Note: the PDK is modified. The flow below ran on IHP SG13G2 with a modified .lib file, in which the cells' delays, pin capacitances and power were randomly rescaled. The results are therefore not those of the original IHP SG13G2. The other PDK files (.lef, .gds, wire RC) are unchanged.

**src/rtl/gcd_unit_param.sv**
```systemverilog
// Iterative subtract/swap GCD with valid/ready streams and a back-to-back handshake.
// Define GCD_UNIT_PARAM_ITER_CNT_EN to expose a saturating per-response iteration count.
module gcd_unit_param #(
  parameter int p_nbits = 16
) (
  input  logic                 clk,
  input  logic                 reset,
  input  logic                 istream_val,
  output logic                 istream_rdy,
  input  logic [2*p_nbits-1:0] istream_msg,
  output logic                 ostream_val,
  input  logic                 ostream_rdy,
  output logic [p_nbits-1:0]   ostream_msg,
  output logic [15:0]          ostream_iters
);

  typedef enum logic [1:0] {IDLE, CALC, DONE} state_t;

  state_t             state, state_nxt;
  logic [p_nbits-1:0] a, b, a_nxt, b_nxt;

  always_ff @(posedge clk) begin
    if (reset) begin
      state <= IDLE;
      a     <= '0;
      b     <= '0;
    end else begin
      state <= state_nxt;
      a     <= a_nxt;
      b     <= b_nxt;
    end
  end

  always_comb begin
    state_nxt   = state;
    a_nxt       = a;
    b_nxt       = b;
    istream_rdy = 1'b0;
    ostream_val = 1'b0;
    case (state)
      IDLE: begin
        istream_rdy = 1'b1;
        if (istream_val) begin
          a_nxt     = istream_msg[2*p_nbits-1:p_nbits];
          b_nxt     = istream_msg[p_nbits-1:0];
          state_nxt = CALC;
        end
      end
      CALC: begin
        if (b == '0) begin
          state_nxt = DONE;
        end else if (a < b) begin
          a_nxt = b;
          b_nxt = a;
        end else begin
          a_nxt = a - b;
        end
      end
      DONE: begin
        ostream_val = 1'b1;
        // Ready follows the consumer so a new request can overlap the drain cycle.
        istream_rdy = ostream_rdy;
        if (ostream_rdy) begin
          if (istream_val) begin
            a_nxt     = istream_msg[2*p_nbits-1:p_nbits];
            b_nxt     = istream_msg[p_nbits-1:0];
            state_nxt = CALC;
          end else begin
            state_nxt = IDLE;
          end
        end
      end
      default: state_nxt = IDLE;
    endcase
  end

  assign ostream_msg = a;

`ifdef GCD_UNIT_PARAM_ITER_CNT_EN
  logic [15:0] cnt;
  logic        load, step;

  assign load = istream_val && istream_rdy;
  assign step = (state == CALC) && (b != '0);

  always_ff @(posedge clk) begin
    if (reset)
      cnt <= '0;
    else if (load)
      cnt <= '0;
    else if (step && (cnt != 16'hFFFF))
      cnt <= cnt + 16'd1;
  end

  assign ostream_iters = cnt;
`else
  assign ostream_iters = '0;
`endif

endmodule
```
**config.mk**
```make
export PLATFORM = ihp-sg13g2
export DESIGN_NAME = gcd_unit_param
export DESIGN_NICKNAME = d
export VERILOG_FILES = /design/src/rtl/gcd_unit_param.sv
export SDC_FILE = /design/constraint.sdc
export NUM_CORES = 1
export LEC_CHECK = 0
export BUFFER_PORTS_ARGS = -buffer_cell sg13g2_buf_1
export CORE_MARGIN = 22
export CORE_UTILIZATION = 35
export CTS_BUF_LIST = sg13g2_buf_8
export CTS_CLUSTER_DIAMETER = 50
export DETAILED_ROUTE_END_ITERATION = 12
export LIB_FILES = /design/modified/sg13g2_stdcell_typ_1p20V_25C.lib
export PLACE_DENSITY = 0.52
export SYNTH_ARGS = -nofsm -noshare
export SYNTH_HDL_FRONTEND = slang
export SYNTH_SLANG_ARGS = --single-unit
```
**constraint.sdc**
```tcl
create_clock -name clk -period 1.3 [get_ports clk]
set_input_delay 0.13 -clock clk [delete_from_list [all_inputs] [get_ports clk]]
set_output_delay 0.13 -clock clk [all_outputs]
set_load 0.02 [all_outputs]
```
**ihp-sg13g2_excerpts/config.mk**
```make
# Excerpt of ihp-sg13g2/config.mk
# A value set with ?= is a default, which the design's own settings replace.
export DONT_USE_CELLS += \
sg13g2_lgcp_1 \
sg13g2_sighold \
sg13g2_slgcp_1 \
sg13g2_dfrbp_2
export IO_PLACER_V ?= Metal2
export IO_PLACER_H ?= Metal3
export MIN_ROUTING_LAYER    ?= Metal2
export MAX_ROUTING_LAYER    ?= Metal5
```
**ihp-sg13g2_excerpts/tech.lef**
```lef
# Excerpt of ihp-sg13g2/lef/sg13g2_tech.lef
LAYER Metal1
  TYPE ROUTING ;
  DIRECTION HORIZONTAL ;
  PITCH 0.42 ;
  WIDTH 0.16 ;
END Metal1
LAYER Metal2
  TYPE ROUTING ;
  DIRECTION VERTICAL ;
  PITCH 0.48 ;
  WIDTH 0.20 ;
END Metal2
LAYER Metal3
  TYPE ROUTING ;
  DIRECTION HORIZONTAL ;
  PITCH 0.42 ;
  WIDTH 0.20 ;
END Metal3
LAYER Metal4
  TYPE ROUTING ;
  DIRECTION VERTICAL ;
  PITCH 0.48 ;
  WIDTH 0.20 ;
END Metal4
LAYER Metal5
  TYPE ROUTING ;
  DIRECTION HORIZONTAL ;
  PITCH 0.42 ;
  WIDTH 0.20 ;
END Metal5
# Excerpt of ihp-sg13g2/lef/sg13g2_stdcell.lef
SITE CoreSite
  CLASS CORE ;
  SIZE 0.48 BY 3.78 ;
END CoreSite
```
**ihp-sg13g2_excerpts/setRC.tcl**
```tcl
# Excerpt of ihp-sg13g2/setRC.tcl
# kohm/um and pF/um, for estimates until the routed wires are extracted.
set_layer_rc -layer Metal2 -resistance 2.53519E-03 -capacitance 1.69121E-04
set_layer_rc -layer Metal3 -resistance 1.54329E-03 -capacitance 1.82832E-04
set_layer_rc -layer Metal4 -resistance 6.31424E-04 -capacitance 1.66454E-04
set_layer_rc -layer Metal5 -resistance 6.84051E-04 -capacitance 8.57431E-05
set_wire_rc -signal -resistance 2.07259E-03 -capacitance 1.73072E-04
set_wire_rc -clock -resistance 2.48603E-03 -capacitance 1.44812E-04
```
**ihp-sg13g2_excerpts/modified/cells.lib**
```liberty
/* Modified .lib (not the original IHP SG13G2 values) */
/* An excerpt, not the whole library; the values are the modified ones that the flow read. It holds,
   for a selection of cell families, the type with the most total area after synthesis. Some cells
   of the worst setup path after synthesis are included. Some of that path's arcs have their delay
   table, with only the index points near the path's slews and loads. Of an arc's conditions, only
   those that set its delay on the path are kept. Further tables are examples, with their first few
   index points only. Everything else is left out. */
/* /design/modified/sg13g2_stdcell_typ_1p20V_25C.lib (modified) */
library (sg13g2_stdcell_typ_1p20V_25C) {
  delay_model : table_lookup;
  capacitive_load_unit (1,pf);
  leakage_power_unit : "1pW";
  time_unit : "1ns";
  voltage_unit : "1V";
  nom_voltage : 1.2;
  power_lut_template (POWER_7x7ds1) {
    variable_1 : input_transition_time;
    variable_2 : total_output_net_capacitance;
  }
  lu_table_template (TIMING_DELAY_7x7ds1) {
    variable_1 : input_net_transition;
    variable_2 : total_output_net_capacitance;
  }
  power_lut_template (passive_POWER_7x1ds1) {
    variable_1 : input_transition_time;
  }
  cell (sg13g2_a21oi_1) {
    area : 9.072;
    cell_leakage_power : 64.1071;
    pin (Y) {
      direction : "output";
      function : "!((A1*A2)+B1)";
      internal_power () {
        related_pin : "B1";
        rise_power (POWER_7x7ds1) {
          index_1 ("0.0186, 0.0966");
          index_2 ("0.001, 0.0234");
          values ( \
            "0.00231502, 0.00277691", \
            "0.00225366, 0.00252001" \
          );
        }
      }
    }
    pin (A1) {
      direction : "input";
      capacitance : 0.00241114;
    }
    pin (A2) {
      direction : "input";
      capacitance : 0.00243959;
    }
    pin (B1) {
      direction : "input";
      capacitance : 0.00230263;
    }
  }
  cell (sg13g2_a221oi_1) {
    area : 14.5152;
    pin (Y) {
      direction : "output";
      function : "!((A1*A2)+(B1*B2)+C1)";
      timing () {
        related_pin : "A1";
        timing_sense : negative_unate;
        timing_type : combinational;
        when : "(A2 * !B1 * !B2 * !C1)";
        cell_fall (TIMING_DELAY_7x7ds1) {
          index_1 ("0.0186, 0.0966, 0.174");
          index_2 ("0.001, 0.0234");
          values ( \
            "0.0482325, 0.142317", \
            "0.0821849, 0.181912", \
            "0.105016, 0.2181" \
          );
        }
      }
    }
    pin (A1) {
      direction : "input";
      capacitance : 0.00237324;
    }
    pin (A2) {
      direction : "input";
      capacitance : 0.00240198;
    }
    pin (B1) {
      direction : "input";
      capacitance : 0.00233962;
    }
    pin (B2) {
      direction : "input";
      capacitance : 0.00241647;
    }
    pin (C1) {
      direction : "input";
      capacitance : 0.00228472;
    }
  }
  cell (sg13g2_and3_1) {
    area : 12.7008;
    cell_leakage_power : 86.5306;
    pin (X) {
      direction : "output";
      function : "(A*B*C)";
    }
    pin (A) {
      direction : "input";
      capacitance : 0.00185108;
    }
    pin (B) {
      direction : "input";
      capacitance : 0.00183552;
    }
    pin (C) {
      direction : "input";
      capacitance : 0.00184141;
    }
  }
  cell (sg13g2_and3_2) {
    area : 12.7008;
    pin (X) {
      direction : "output";
      function : "(A*B*C)";
      timing () {
        related_pin : "C";
        timing_sense : positive_unate;
        timing_type : combinational;
        cell_fall (TIMING_DELAY_7x7ds1) {
          index_1 ("0.0186, 0.0966");
          index_2 ("0.001, 0.0468, 0.078");
          values ( \
            "0.05246, 0.0953587, 0.118353", \
            "0.078633, 0.122003, 0.145048" \
          );
        }
      }
    }
    pin (A) {
      direction : "input";
      capacitance : 0.00186476;
    }
    pin (B) {
      direction : "input";
      capacitance : 0.00184249;
    }
    pin (C) {
      direction : "input";
      capacitance : 0.00184532;
    }
  }
  cell (sg13g2_buf_1) {
    area : 7.2576;
    cell_leakage_power : 105.904;
    pin (X) {
      direction : "output";
      function : "A";
    }
    pin (A) {
      direction : "input";
      capacitance : 0.00226339;
    }
  }
  cell (sg13g2_buf_8) {
    area : 23.5872;
    pin (X) {
      direction : "output";
      function : "A";
      timing () {
        related_pin : "A";
        timing_sense : positive_unate;
        timing_type : combinational;
        cell_rise (TIMING_DELAY_7x7ds1) {
          index_1 ("0.0186, 0.0966, 0.174");
          index_2 ("0.001, 0.1872");
          values ( \
            "0.0424615, 0.0978204", \
            "0.0711957, 0.127448", \
            "0.0898898, 0.147635" \
          );
        }
      }
    }
    pin (A) {
      direction : "input";
      capacitance : 0.00856578;
    }
  }
  cell (sg13g2_dfrbpq_1) {
    area : 48.9888;
    cell_leakage_power : 530.937;
    pin (Q) {
      direction : "output";
      function : "IQ";
      timing () {
        related_pin : "CLK";
        timing_sense : non_unate;
        timing_type : rising_edge;
        cell_fall (TIMING_DELAY_7x7ds1) {
          index_1 ("0.0186, 0.0966");
          index_2 ("0.001, 0.0234, 0.039");
          values ( \
            "0.124971, 0.169386, 0.197422", \
            "0.155434, 0.199951, 0.228098" \
          );
        }
      }
    }
    pin (CLK) {
      direction : "input";
      capacitance : 0.0025758;
      internal_power () {
        rise_power (passive_POWER_7x1ds1) {
          index_1 ("0.0186, 0.0966");
          values ( \
            "0.0138085, 0.0133256" \
          );
        }
      }
    }
    pin (D) {
      direction : "input";
      capacitance : 0.00132025;
    }
    pin (RESET_B) {
      direction : "input";
      capacitance : 0.00473059;
    }
    ff (IQ,IQN) {
      clear : "RESET_B'";
      clocked_on : "CLK";
      next_state : "D";
    }
  }
  cell (sg13g2_inv_1) {
    area : 5.4432;
    cell_leakage_power : 37.8019;
    pin (Y) {
      direction : "output";
      function : "!(A)";
      timing () {
        related_pin : "A";
        timing_sense : negative_unate;
        timing_type : combinational;
        cell_rise (TIMING_DELAY_7x7ds1) {
          index_1 ("0.0186, 0.0966");
          index_2 ("0.001, 0.0234, 0.039");
          values ( \
            "0.0170687, 0.0704644, 0.106354", \
            "0.0330617, 0.105725, 0.143044" \
          );
        }
      }
    }
    pin (A) {
      direction : "input";
      capacitance : 0.00255203;
    }
  }
  cell (sg13g2_mux2_1) {
    area : 18.144;
    cell_leakage_power : 152.73;
    pin (X) {
      direction : "output";
      function : "(!S*A0)+(S*A1)";
      timing () {
        related_pin : "S";
        timing_sense : negative_unate;
        timing_type : combinational;
        when : "(A0 * !A1)";
        cell_fall (TIMING_DELAY_7x7ds1) {
          index_1 ("0.0186, 0.0966");
          index_2 ("0.001, 0.0234");
          values ( \
            "0.1095, 0.1617", \
            "0.135874, 0.188018" \
          );
        }
      }
    }
    pin (A0) {
      direction : "input";
      capacitance : 0.00241908;
    }
    pin (A1) {
      direction : "input";
      capacitance : 0.00250961;
    }
    pin (S) {
      direction : "input";
      capacitance : 0.00439377;
    }
  }
  cell (sg13g2_nand2_1) {
    area : 7.2576;
    cell_leakage_power : 73.9335;
    pin (Y) {
      direction : "output";
      function : "!(A*B)";
      internal_power () {
        related_pin : "B";
        rise_power (POWER_7x7ds1) {
          index_1 ("0.0186, 0.0966");
          index_2 ("0.001, 0.0234");
          values ( \
            "0.00308822, 0.0033218", \
            "0.00284671, 0.00310629" \
          );
        }
      }
    }
    pin (A) {
      direction : "input";
      capacitance : 0.00297251;
    }
    pin (B) {
      direction : "input";
      capacitance : 0.00306746;
    }
  }
  cell (sg13g2_nand2_2) {
    area : 10.8864;
    pin (Y) {
      direction : "output";
      function : "!(A*B)";
      timing () {
        related_pin : "A";
        timing_sense : negative_unate;
        timing_type : combinational;
        cell_rise (TIMING_DELAY_7x7ds1) {
          index_1 ("0.0186, 0.0966");
          index_2 ("0.001, 0.0468");
          values ( \
            "0.0202404, 0.0858262", \
            "0.0385822, 0.128058" \
          );
        }
      }
    }
    pin (A) {
      direction : "input";
      capacitance : 0.00575937;
    }
    pin (B) {
      direction : "input";
      capacitance : 0.00588452;
    }
  }
  cell (sg13g2_nor2_1) {
    area : 7.2576;
    cell_leakage_power : 92.8743;
    pin (Y) {
      direction : "output";
      function : "!(A+B)";
    }
    pin (A) {
      direction : "input";
      capacitance : 0.00291905;
    }
    pin (B) {
      direction : "input";
      capacitance : 0.0028023;
    }
  }
  cell (sg13g2_nor4_2) {
    area : 21.7728;
    pin (Y) {
      direction : "output";
      function : "!(A+B+C+D)";
      timing () {
        related_pin : "B";
        timing_sense : negative_unate;
        timing_type : combinational;
        cell_rise (TIMING_DELAY_7x7ds1) {
          index_1 ("0.0186, 0.0966");
          index_2 ("0.001, 0.0468, 0.078");
          values ( \
            "0.12449, 0.446015, 0.661896", \
            "0.154173, 0.477252, 0.693565" \
          );
        }
      }
    }
    pin (A) {
      direction : "input";
      capacitance : 0.00552852;
    }
    pin (B) {
      direction : "input";
      capacitance : 0.00548847;
    }
    pin (C) {
      direction : "input";
      capacitance : 0.00544518;
    }
    pin (D) {
      direction : "input";
      capacitance : 0.00531261;
    }
  }
  cell (sg13g2_o21ai_1) {
    area : 9.072;
    cell_leakage_power : 103.845;
    pin (Y) {
      direction : "output";
      function : "!((A1+A2)*B1)";
      timing () {
        related_pin : "A2";
        timing_sense : negative_unate;
        timing_type : combinational;
        cell_rise (TIMING_DELAY_7x7ds1) {
          index_1 ("0.0186, 0.0966");
          index_2 ("0.001, 0.0234");
          values ( \
            "0.0491264, 0.181746", \
            "0.0738338, 0.211673" \
          );
        }
      }
    }
    pin (A1) {
      direction : "input";
      capacitance : 0.00229265;
    }
    pin (A2) {
      direction : "input";
      capacitance : 0.00227161;
    }
    pin (B1) {
      direction : "input";
      capacitance : 0.00218255;
    }
  }
  cell (sg13g2_or4_1) {
    area : 14.5152;
    cell_leakage_power : 100.528;
    pin (X) {
      direction : "output";
      function : "(A+B+C+D)";
      timing () {
        related_pin : "C";
        timing_sense : positive_unate;
        timing_type : combinational;
        cell_fall (TIMING_DELAY_7x7ds1) {
          index_1 ("0.0186, 0.0966, 0.174");
          index_2 ("0.001, 0.0234");
          values ( \
            "0.129666, 0.197244", \
            "0.149655, 0.217732", \
            "0.16632, 0.235063" \
          );
        }
      }
    }
    pin (A) {
      direction : "input";
      capacitance : 0.00261373;
    }
    pin (B) {
      direction : "input";
      capacitance : 0.00252212;
    }
    pin (C) {
      direction : "input";
      capacitance : 0.00248903;
    }
    pin (D) {
      direction : "input";
      capacitance : 0.00240611;
    }
  }
  cell (sg13g2_tiehi) {
    area : 7.2576;
    cell_leakage_power : 37.1623;
    pin (L_HI) {
      direction : "output";
      function : "1";
    }
  }
  cell (sg13g2_xor2_1) {
    area : 14.5152;
    cell_leakage_power : 123.827;
    pin (X) {
      direction : "output";
      function : "(A^B)";
      timing () {
        related_pin : "B";
        timing_sense : positive_unate;
        timing_type : combinational;
        when : "!A";
        cell_fall (TIMING_DELAY_7x7ds1) {
          index_1 ("0.0186, 0.0966");
          index_2 ("0.001, 0.0234");
          values ( \
            "0.0542462, 0.0950569", \
            "0.0751593, 0.116938" \
          );
        }
      }
    }
    pin (A) {
      direction : "input";
      capacitance : 0.00476857;
    }
    pin (B) {
      direction : "input";
      capacitance : 0.00426256;
    }
  }
}
```
Results with the modified .lib:
# Word-level counts from Yosys, hierarchy flattened
# Cells that the tools add are included.
[word_totals]
out_inout_bits = 34
inputBits = 36
register_bits = 34
[classes]
magnitude_cmp = 1
n_eq_ne = 7
n_reduce_logical = 6
n_mux = 17
addsub = 1
[ops]
columns = ["cell", "count"]
rows = [
  ["$mux 16", 8],
  ["$pmux 16 s3", 2],
  ["$logic_not 16->1", 1],
  ["$lt 16x16->1", 1],
  ["$sub 16x16->16", 1],
  ["$ne 2x2->1 const B", 5],
  ["$mux 2", 3],
  ["$pmux 2 s3", 1],
  ["$reduce_and 3->1", 2],
  ["$reduce_and 4->1", 1],
  ["$reduce_bool 3->1", 1],
  ["$eq 2x1->1 const B", 1],
  ["$eq 2x2->1 const B", 1],
  ["$logic_not 2->1", 1],
  ["$mux 1", 2],
  ["$pmux 1 s2", 1],
]

# Logic depth before layout (Yosys ltp)
[depth]
depth_word = 4
depth_mapped = 13

# Least setup slack after synthesis
# Ideal clock, no wire load.
[synth_timing]
path_kind = "register to register"
startpoint = "reg a[5] (netlist: ostream_msg[5])"
endpoint = "reg b[10]"
setup_slack_ns = -0.122
setup_time_ns = 0.097
arrival_ns = 1.325
n_path_buf = 4
required_ns = 1.203
stages_incl_launch_ff = 14
cell_sequence = "dfrbpq_1 > buf_2 > xor2_1 > nor4_2 > nand3_1 > buf_2 > nand2_2 > a221oi_1 > or4_1 > and3_2 > o21ai_1 > buf_4 > buf_8 > mux2_1"
[synth_via]
elab_chain_cells = 3
[synth_rtl]
columns = ["element", "line", "rtl"]
rows = [
  ["start: declaration", "20", "logic [p_nbits-1:0] a, b, a_nxt, b_nxt;"],
  ["start signal: assignment", "29", "a <= a_nxt;"],
  ["$lt 16x16->1", "52", "end else if (a < b) begin"],
  ["$ne 2x2->1 (no line)", "-", ""],
  ["$reduce_and 4->1 (no line)", "-", ""],
  ["end signal: assignment", "30", "b <= b_nxt;"],
  ["end: declaration", "20", ""],
]
# No other way between the ends.
# A chain may end at the register's enable or synchronous reset.

# Final worst setup path
[layout_timing]
startpoint = "reg b[1]"
endpoint = "reg a[1] (netlist: ostream_msg[1])"
[layout_via]
elab_chain_cells = 4
elab_cells_between_ends = 8
cone_classes = "1 x add/sub; 1 x order compare; 1 x eq/ne; 3 x mux; 2 x reduce/logical"
[layout_rtl]
columns = ["element", "line", "rtl"]
rows = [
  ["$sub 16x16->16 / $lt 16x16->1 (equally long branches)", "56, 52", ""],
  ["$mux 16", "52", ""],
  ["$mux 16", "50", "if (b == '0) begin"],
  ["$pmux 16 s3", "40", "case (state)"],
]
# Parallel ways exist; a longest one is shown, timed or not. The select of a mux whose other input is x is not followed.

# The excerpt's cells in the synthesized netlist
[synth_cell_usage]
columns = ["cell", "count", "area_um2"]
rows = [
  ["dfrbpq_1", 34, 1665.6],
  ["a21oi_1", 45, 408.2],
  ["a221oi_1", 26, 377.4],
  ["nand2_1", 51, 370.1],
  ["buf_1", 48, 348.4],
  ["mux2_1", 17, 308.4],
  ["o21ai_1", 33, 299.4],
  ["nor2_1", 37, 268.5],
  ["and3_1", 11, 139.7],
  ["inv_1", 19, 103.4],
  ["xor2_1", 7, 101.6],
  ["nor4_2", 2, 43.5],
  ["or4_1", 2, 29.0],
  ["buf_8", 1, 23.6],
  ["and3_2", 1, 12.7],
  ["nand2_2", 1, 10.9],
  ["tiehi", 1, 7.3],
  ["other types (21)", 145, 1538.4],
  ["total", 481, 6056.3],
]

# Cell delays on the worst setup path before layout
# Ideal clock, no wire load.
[synth_path_start]
path_kind = "register to register"
launch_clk_at_ns = 0.0000
[synth_path_arcs]
columns = ["cell", "pins", "edge_in_out", "input_slew_ns", "fanout", "load_cap_pF", "cell_delay_ns"]
rows = [
  ["dfrbpq_1", "CLK -> Q", "rise -> fall", 0.0000, 2, 0.0226, 0.1605],
  ["buf_2", "A -> X", "fall -> fall", 0.0618, 7, 0.0207, 0.0820],
  ["xor2_1", "B -> X", "fall -> fall", 0.0344, 2, 0.0082, 0.0717],
  ["nor4_2", "B -> Y", "fall -> rise", 0.0476, 2, 0.0051, 0.1642],
  ["nand3_1", "C -> Y", "rise -> fall", 0.1263, 1, 0.0026, 0.0986],
  ["buf_2", "A -> X", "fall -> fall", 0.0538, 6, 0.0167, 0.0750],
  ["nand2_2", "A -> Y", "fall -> rise", 0.0299, 2, 0.0067, 0.0315],
  ["a221oi_1", "A1 -> Y", "rise -> fall", 0.0386, 3, 0.0076, 0.0851],
  ["or4_1", "C -> X", "fall -> fall", 0.0870, 2, 0.0048, 0.1586],
  ["and3_2", "C -> X", "fall -> fall", 0.0372, 2, 0.0047, 0.0622],
  ["o21ai_1", "A2 -> Y", "fall -> rise", 0.0163, 1, 0.0039, 0.0653],
  ["buf_4", "A -> X", "rise -> rise", 0.0645, 7, 0.0353, 0.0940],
  ["buf_8", "A -> X", "rise -> rise", 0.0404, 10, 0.0443, 0.0634],
  ["mux2_1", "S -> X", "rise -> fall", 0.0275, 1, 0.0013, 0.1133],
]
[synth_path_end]
arrival_ns = 1.3254
required_ns = 1.2033
setup_slack_ns = -0.1221

Results with the modified .lib:
==> impl_results.md <==
* Worst path cell trace: nor2b_2, a21oi_1, nand3_1, buf_4, nand2_2, a221oi_1, or4_1, nand3_1, buf_4, a221oi_1, a221oi_1
* R2R depth at 11
* First-pass GRT wire length at 26.8 mm
* Via density at 5.64
* P per Cell Area at 1150 mW/mm^2
* Clock power frac at 12.2%
* Post-CTS Hold Buffers at 0
* Clock sinks at 34
* Crit path kind: reg2reg
* Period minus WS final at 1460 ps
* Violation count after the first detailed-route iteration at 183
* Fill count at 1,108
* DR DRC count at 0
* Row Count at 34
* MaxCap Viol Count at 0
* Reg-to-reg critical path endpoint: ostream_msg[1]$_SDFFE_PP0P_
* Placed insts at 652
* Synth cell count leaders: nand2_1, buf_1, a21oi_1
* HP Class: in2reg
* Max-fanout violation count at 0
* Port Buf Inserts at 53
* Final worst slack at -160 ps
* Uppermost layer routed: Metal5
* Die area at 0.0308 mm^2
* F_max at 685 MHz
* Final Non-Filler Cells at 691
* Final Util at 46.4%
* Mux cell area share after synthesis at 5.09%
* Initial Utilization at 36.0%
* Simple-Gate Fraction of Synth Area at 32.8%
* Status: finished with violations
* Seq pwr share at 26.2%
* I/O pin cnt at 70
* Routed Antenna Nets at 0
* Clock latency on the worst-skew pair at 130 ps
* Post-Layout Inst Area at 0.00782 mm^2
* H-tree Lvls at 3
* Yosys top cell by area: dfrbpq_1
* CTS tree: done
* Comb pwr share at 61.7%
* Proportion of layout cells with a drive suffix above 1 at 10.4%
* Fin nets at 722
* Sw frac at 31.9%
* Xor/xnor cell area share of the yosys netlist at 3.12%
* Ys flop type: dfrbpq_1
* Max Transition Viols Final at 0
* Area Overhead vs Synth at 29.1%
* CP peak stage delay at 190 ps
* Die height at 176 um
* Violated checks: setup timing
* Req. time, crit path at 1320 ps
* Post-Syn Instances at 481
* Seq. cell area at 0.00168 mm^2
* Library cells used by synthesis at 38
* Worst vdd ir at 18.5 mV
* Metal2 Wirelength at 8.69 mm
* Setup slack, reg-to-reg at -160 ps
* Initial antenna violation count at 0
* RSZ-0062 raised after global routing: true
* Die Span X at 176 um
* Top cells by area, synth: dfrbpq_1, a21oi_1, a221oi_1, nand2_1, buf_1
* Sequential share of the synthesized area at 27.5%
* Gpl congestion at 0.542
* Largest net degree at the start of global routing at 9
* Initial DRT Pass Iterations at 4
* LEAKAGE at 398 nW
* DR WL/cell at 24.7 um
* Root buffer cell: buf_8
* #FFs+latches synth at 34
* Crit path launch: b[1]$_SDFFE_PP0P_
* Syn_area_per_cell at 12.6 um^2
* Count leader, synth: nand2_1
* N_taps at 0
* Critical Path Most Common Cell: a221oi_1
* Setup violations, final at 32
* Clock skew at 3.55 ps
* Max-Slew Margin vs Limit at 91.8%
* Final hold violation count at 0
* CP Max Fanout at 8
* Critical Path AT at 1480 ps
* Placed inst area at 0.00732 mm^2
* Setup TNS at -3970 ps
* Vias at 3,899
* CP Capture Type: flip-flop
* Core ar. at 0.0168 mm^2
* HPWL after detailed placement at 13.7 mm
* Multi-input logic area at 0.00380 mm^2
* Worst r2r src: b[1]$_SDFFE_PP0P_
* Gr usage total at 7.63%
* Worst slew pin tran at 206 ps
* Synth warn at 1
* Worst hold slack at 200 ps
* Area fraction in compound gates after synthesis at 20.8%
* Metal4 WL at 513 um
* Tcrit/Tclk final at 112%
* Worst path slowest cell: a221oi_1
* # diodes at 0
* Clock transition at path regs at 20 ps
* Net Switching at 2.88 mW
* Largest family of logic cells by synthesized area: simple AND/OR/NAND/NOR gates
* Clock Tree Buf Depth at 2
* Syn Std Cell Area at 0.00606 mm^2
* DRT Wirelength at 17.1 mm
* Total CTS buffers at 9
* Critical path capture point: ostream_msg[1]$_SDFFE_PP0P_
* Total gr overflow at 0
* Share of Yosys cell area claimed by the top area cell type at 27.5%
* Metal3 wire length at 7.82 mm
* Internal Pwr Total at 6.15 mW
* Number of global-route vias before repair at 4,098
* Startpoint Class: flip-flop
[power by group through the flow]
| stage | Combinational, mW | Clock [mW] | Sequential, mW |
|---|---|---|---|
| after CTS | 5.49 | 1.12 | 2.36 |
| final | 5.57 | 1.10 | 2.36 |
| after detailed placement | 5.00 | 0 | 2.37 |
| after floorplan | 3.39 | 0 | 2.44 |
| after global placement | 4.94 | 0 | 2.37 |
| after global routing | 6.01 | 1.17 | 2.39 |
[worst min path at each step]
stage,startpoint,slack (ps),cells after the start,endpoint
detailed placement,ostream_msg[15]$_SDFFE_PP0P_,320,2,ostream_msg[15]$_SDFFE_PP0P_
finish,istream_msg[16],200,5,ostream_msg[0]$_SDFFE_PP0P_
global placement,ostream_msg[15]$_SDFFE_PP0P_,320,2,ostream_msg[15]$_SDFFE_PP0P_
CTS,istream_msg[16],200,5,ostream_msg[0]$_SDFFE_PP0P_
global route,istream_msg[16],200,5,ostream_msg[0]$_SDFFE_PP0P_
floorplan,b[4]$_SDFFE_PP0P_,250,2,ostream_msg[4]$_SDFFE_PP0P_
[kinds of logic (layout without fill, tap and decap cells)]
logic type                after synthesis  count (layout)
and+or+nand+nor                       217             217
AOI/OAI and AO/OA                     118             118
other                                   2              50
muxes                                  17              17
buffers and inverters                  80             242
xor gates and xnor gates               13              13
DFF                                    34              34
[timing repair]
action / in CTS / in global routing
setup buffers: 24 / 1
pin swaps: 41 / 12
resized for setup: 14 / 2
endpoints found under the setup margin: 32 / 34
gates cloned: 0 / 0
[layout by cell type (no fill, tap or decap), types with 15 or more instances in the layout]
cell type,netlist,routed
mux2_1,17,17
dfrbpq_1,34,27
nand2b_1,22,22
nor2_1,37,34
nor2b_1,29,27
buf_2,8,26
tiehi,1,34
buf_1,48,173
a21oi_1,45,41
nand3_1,15,15
tielo,1,16
o21ai_1,33,33
inv_1,19,26
a221oi_1,26,26
nand2_1,51,51
[metal layers]
metal   GRT usage (%)  vias up
Metal5              0        -
Metal1              -     2056
Metal2           18.3     1738
Metal3           12.7      100
Metal4          0.148        5
[critical path: cells and delay by family, from the launching register on]
| kind | cells | cell delay (ps) |
|---|---|---|
| flip-flops | 1 | 150 |
| AO/OA/AOI/OAI | 4 | 530 |
| buffers and inverters | 2 | 180 |
| AND/OR/NAND/NOR | 5 | 490 |
[registers in the layout, summed over array words and instances (netlist names)]
register	cells
b	16
state	2
ostream_msg	16
[through the flow]
step	total power [mW]	setup WS (ps)
floorplan	5.83	-43.2
global placement	7.31	-172
detailed placement	7.37	-231
CTS	8.98	-120
global route	9.57	-288
finish	9.03	-160
[final cells by class]
class / instances / area share [%]
clock buffers: 9 / 2.71
clock inverters: 7 / 0.487
inverters: 19 / 1.32
multi-input cells: 365 / 48.6
flip-flops and latches: 34 / 21.5
tie cells: 50 / 4.64
repair buffers: 207 / 20.8
Note: power is estimated with default switching activity, not from simulation.
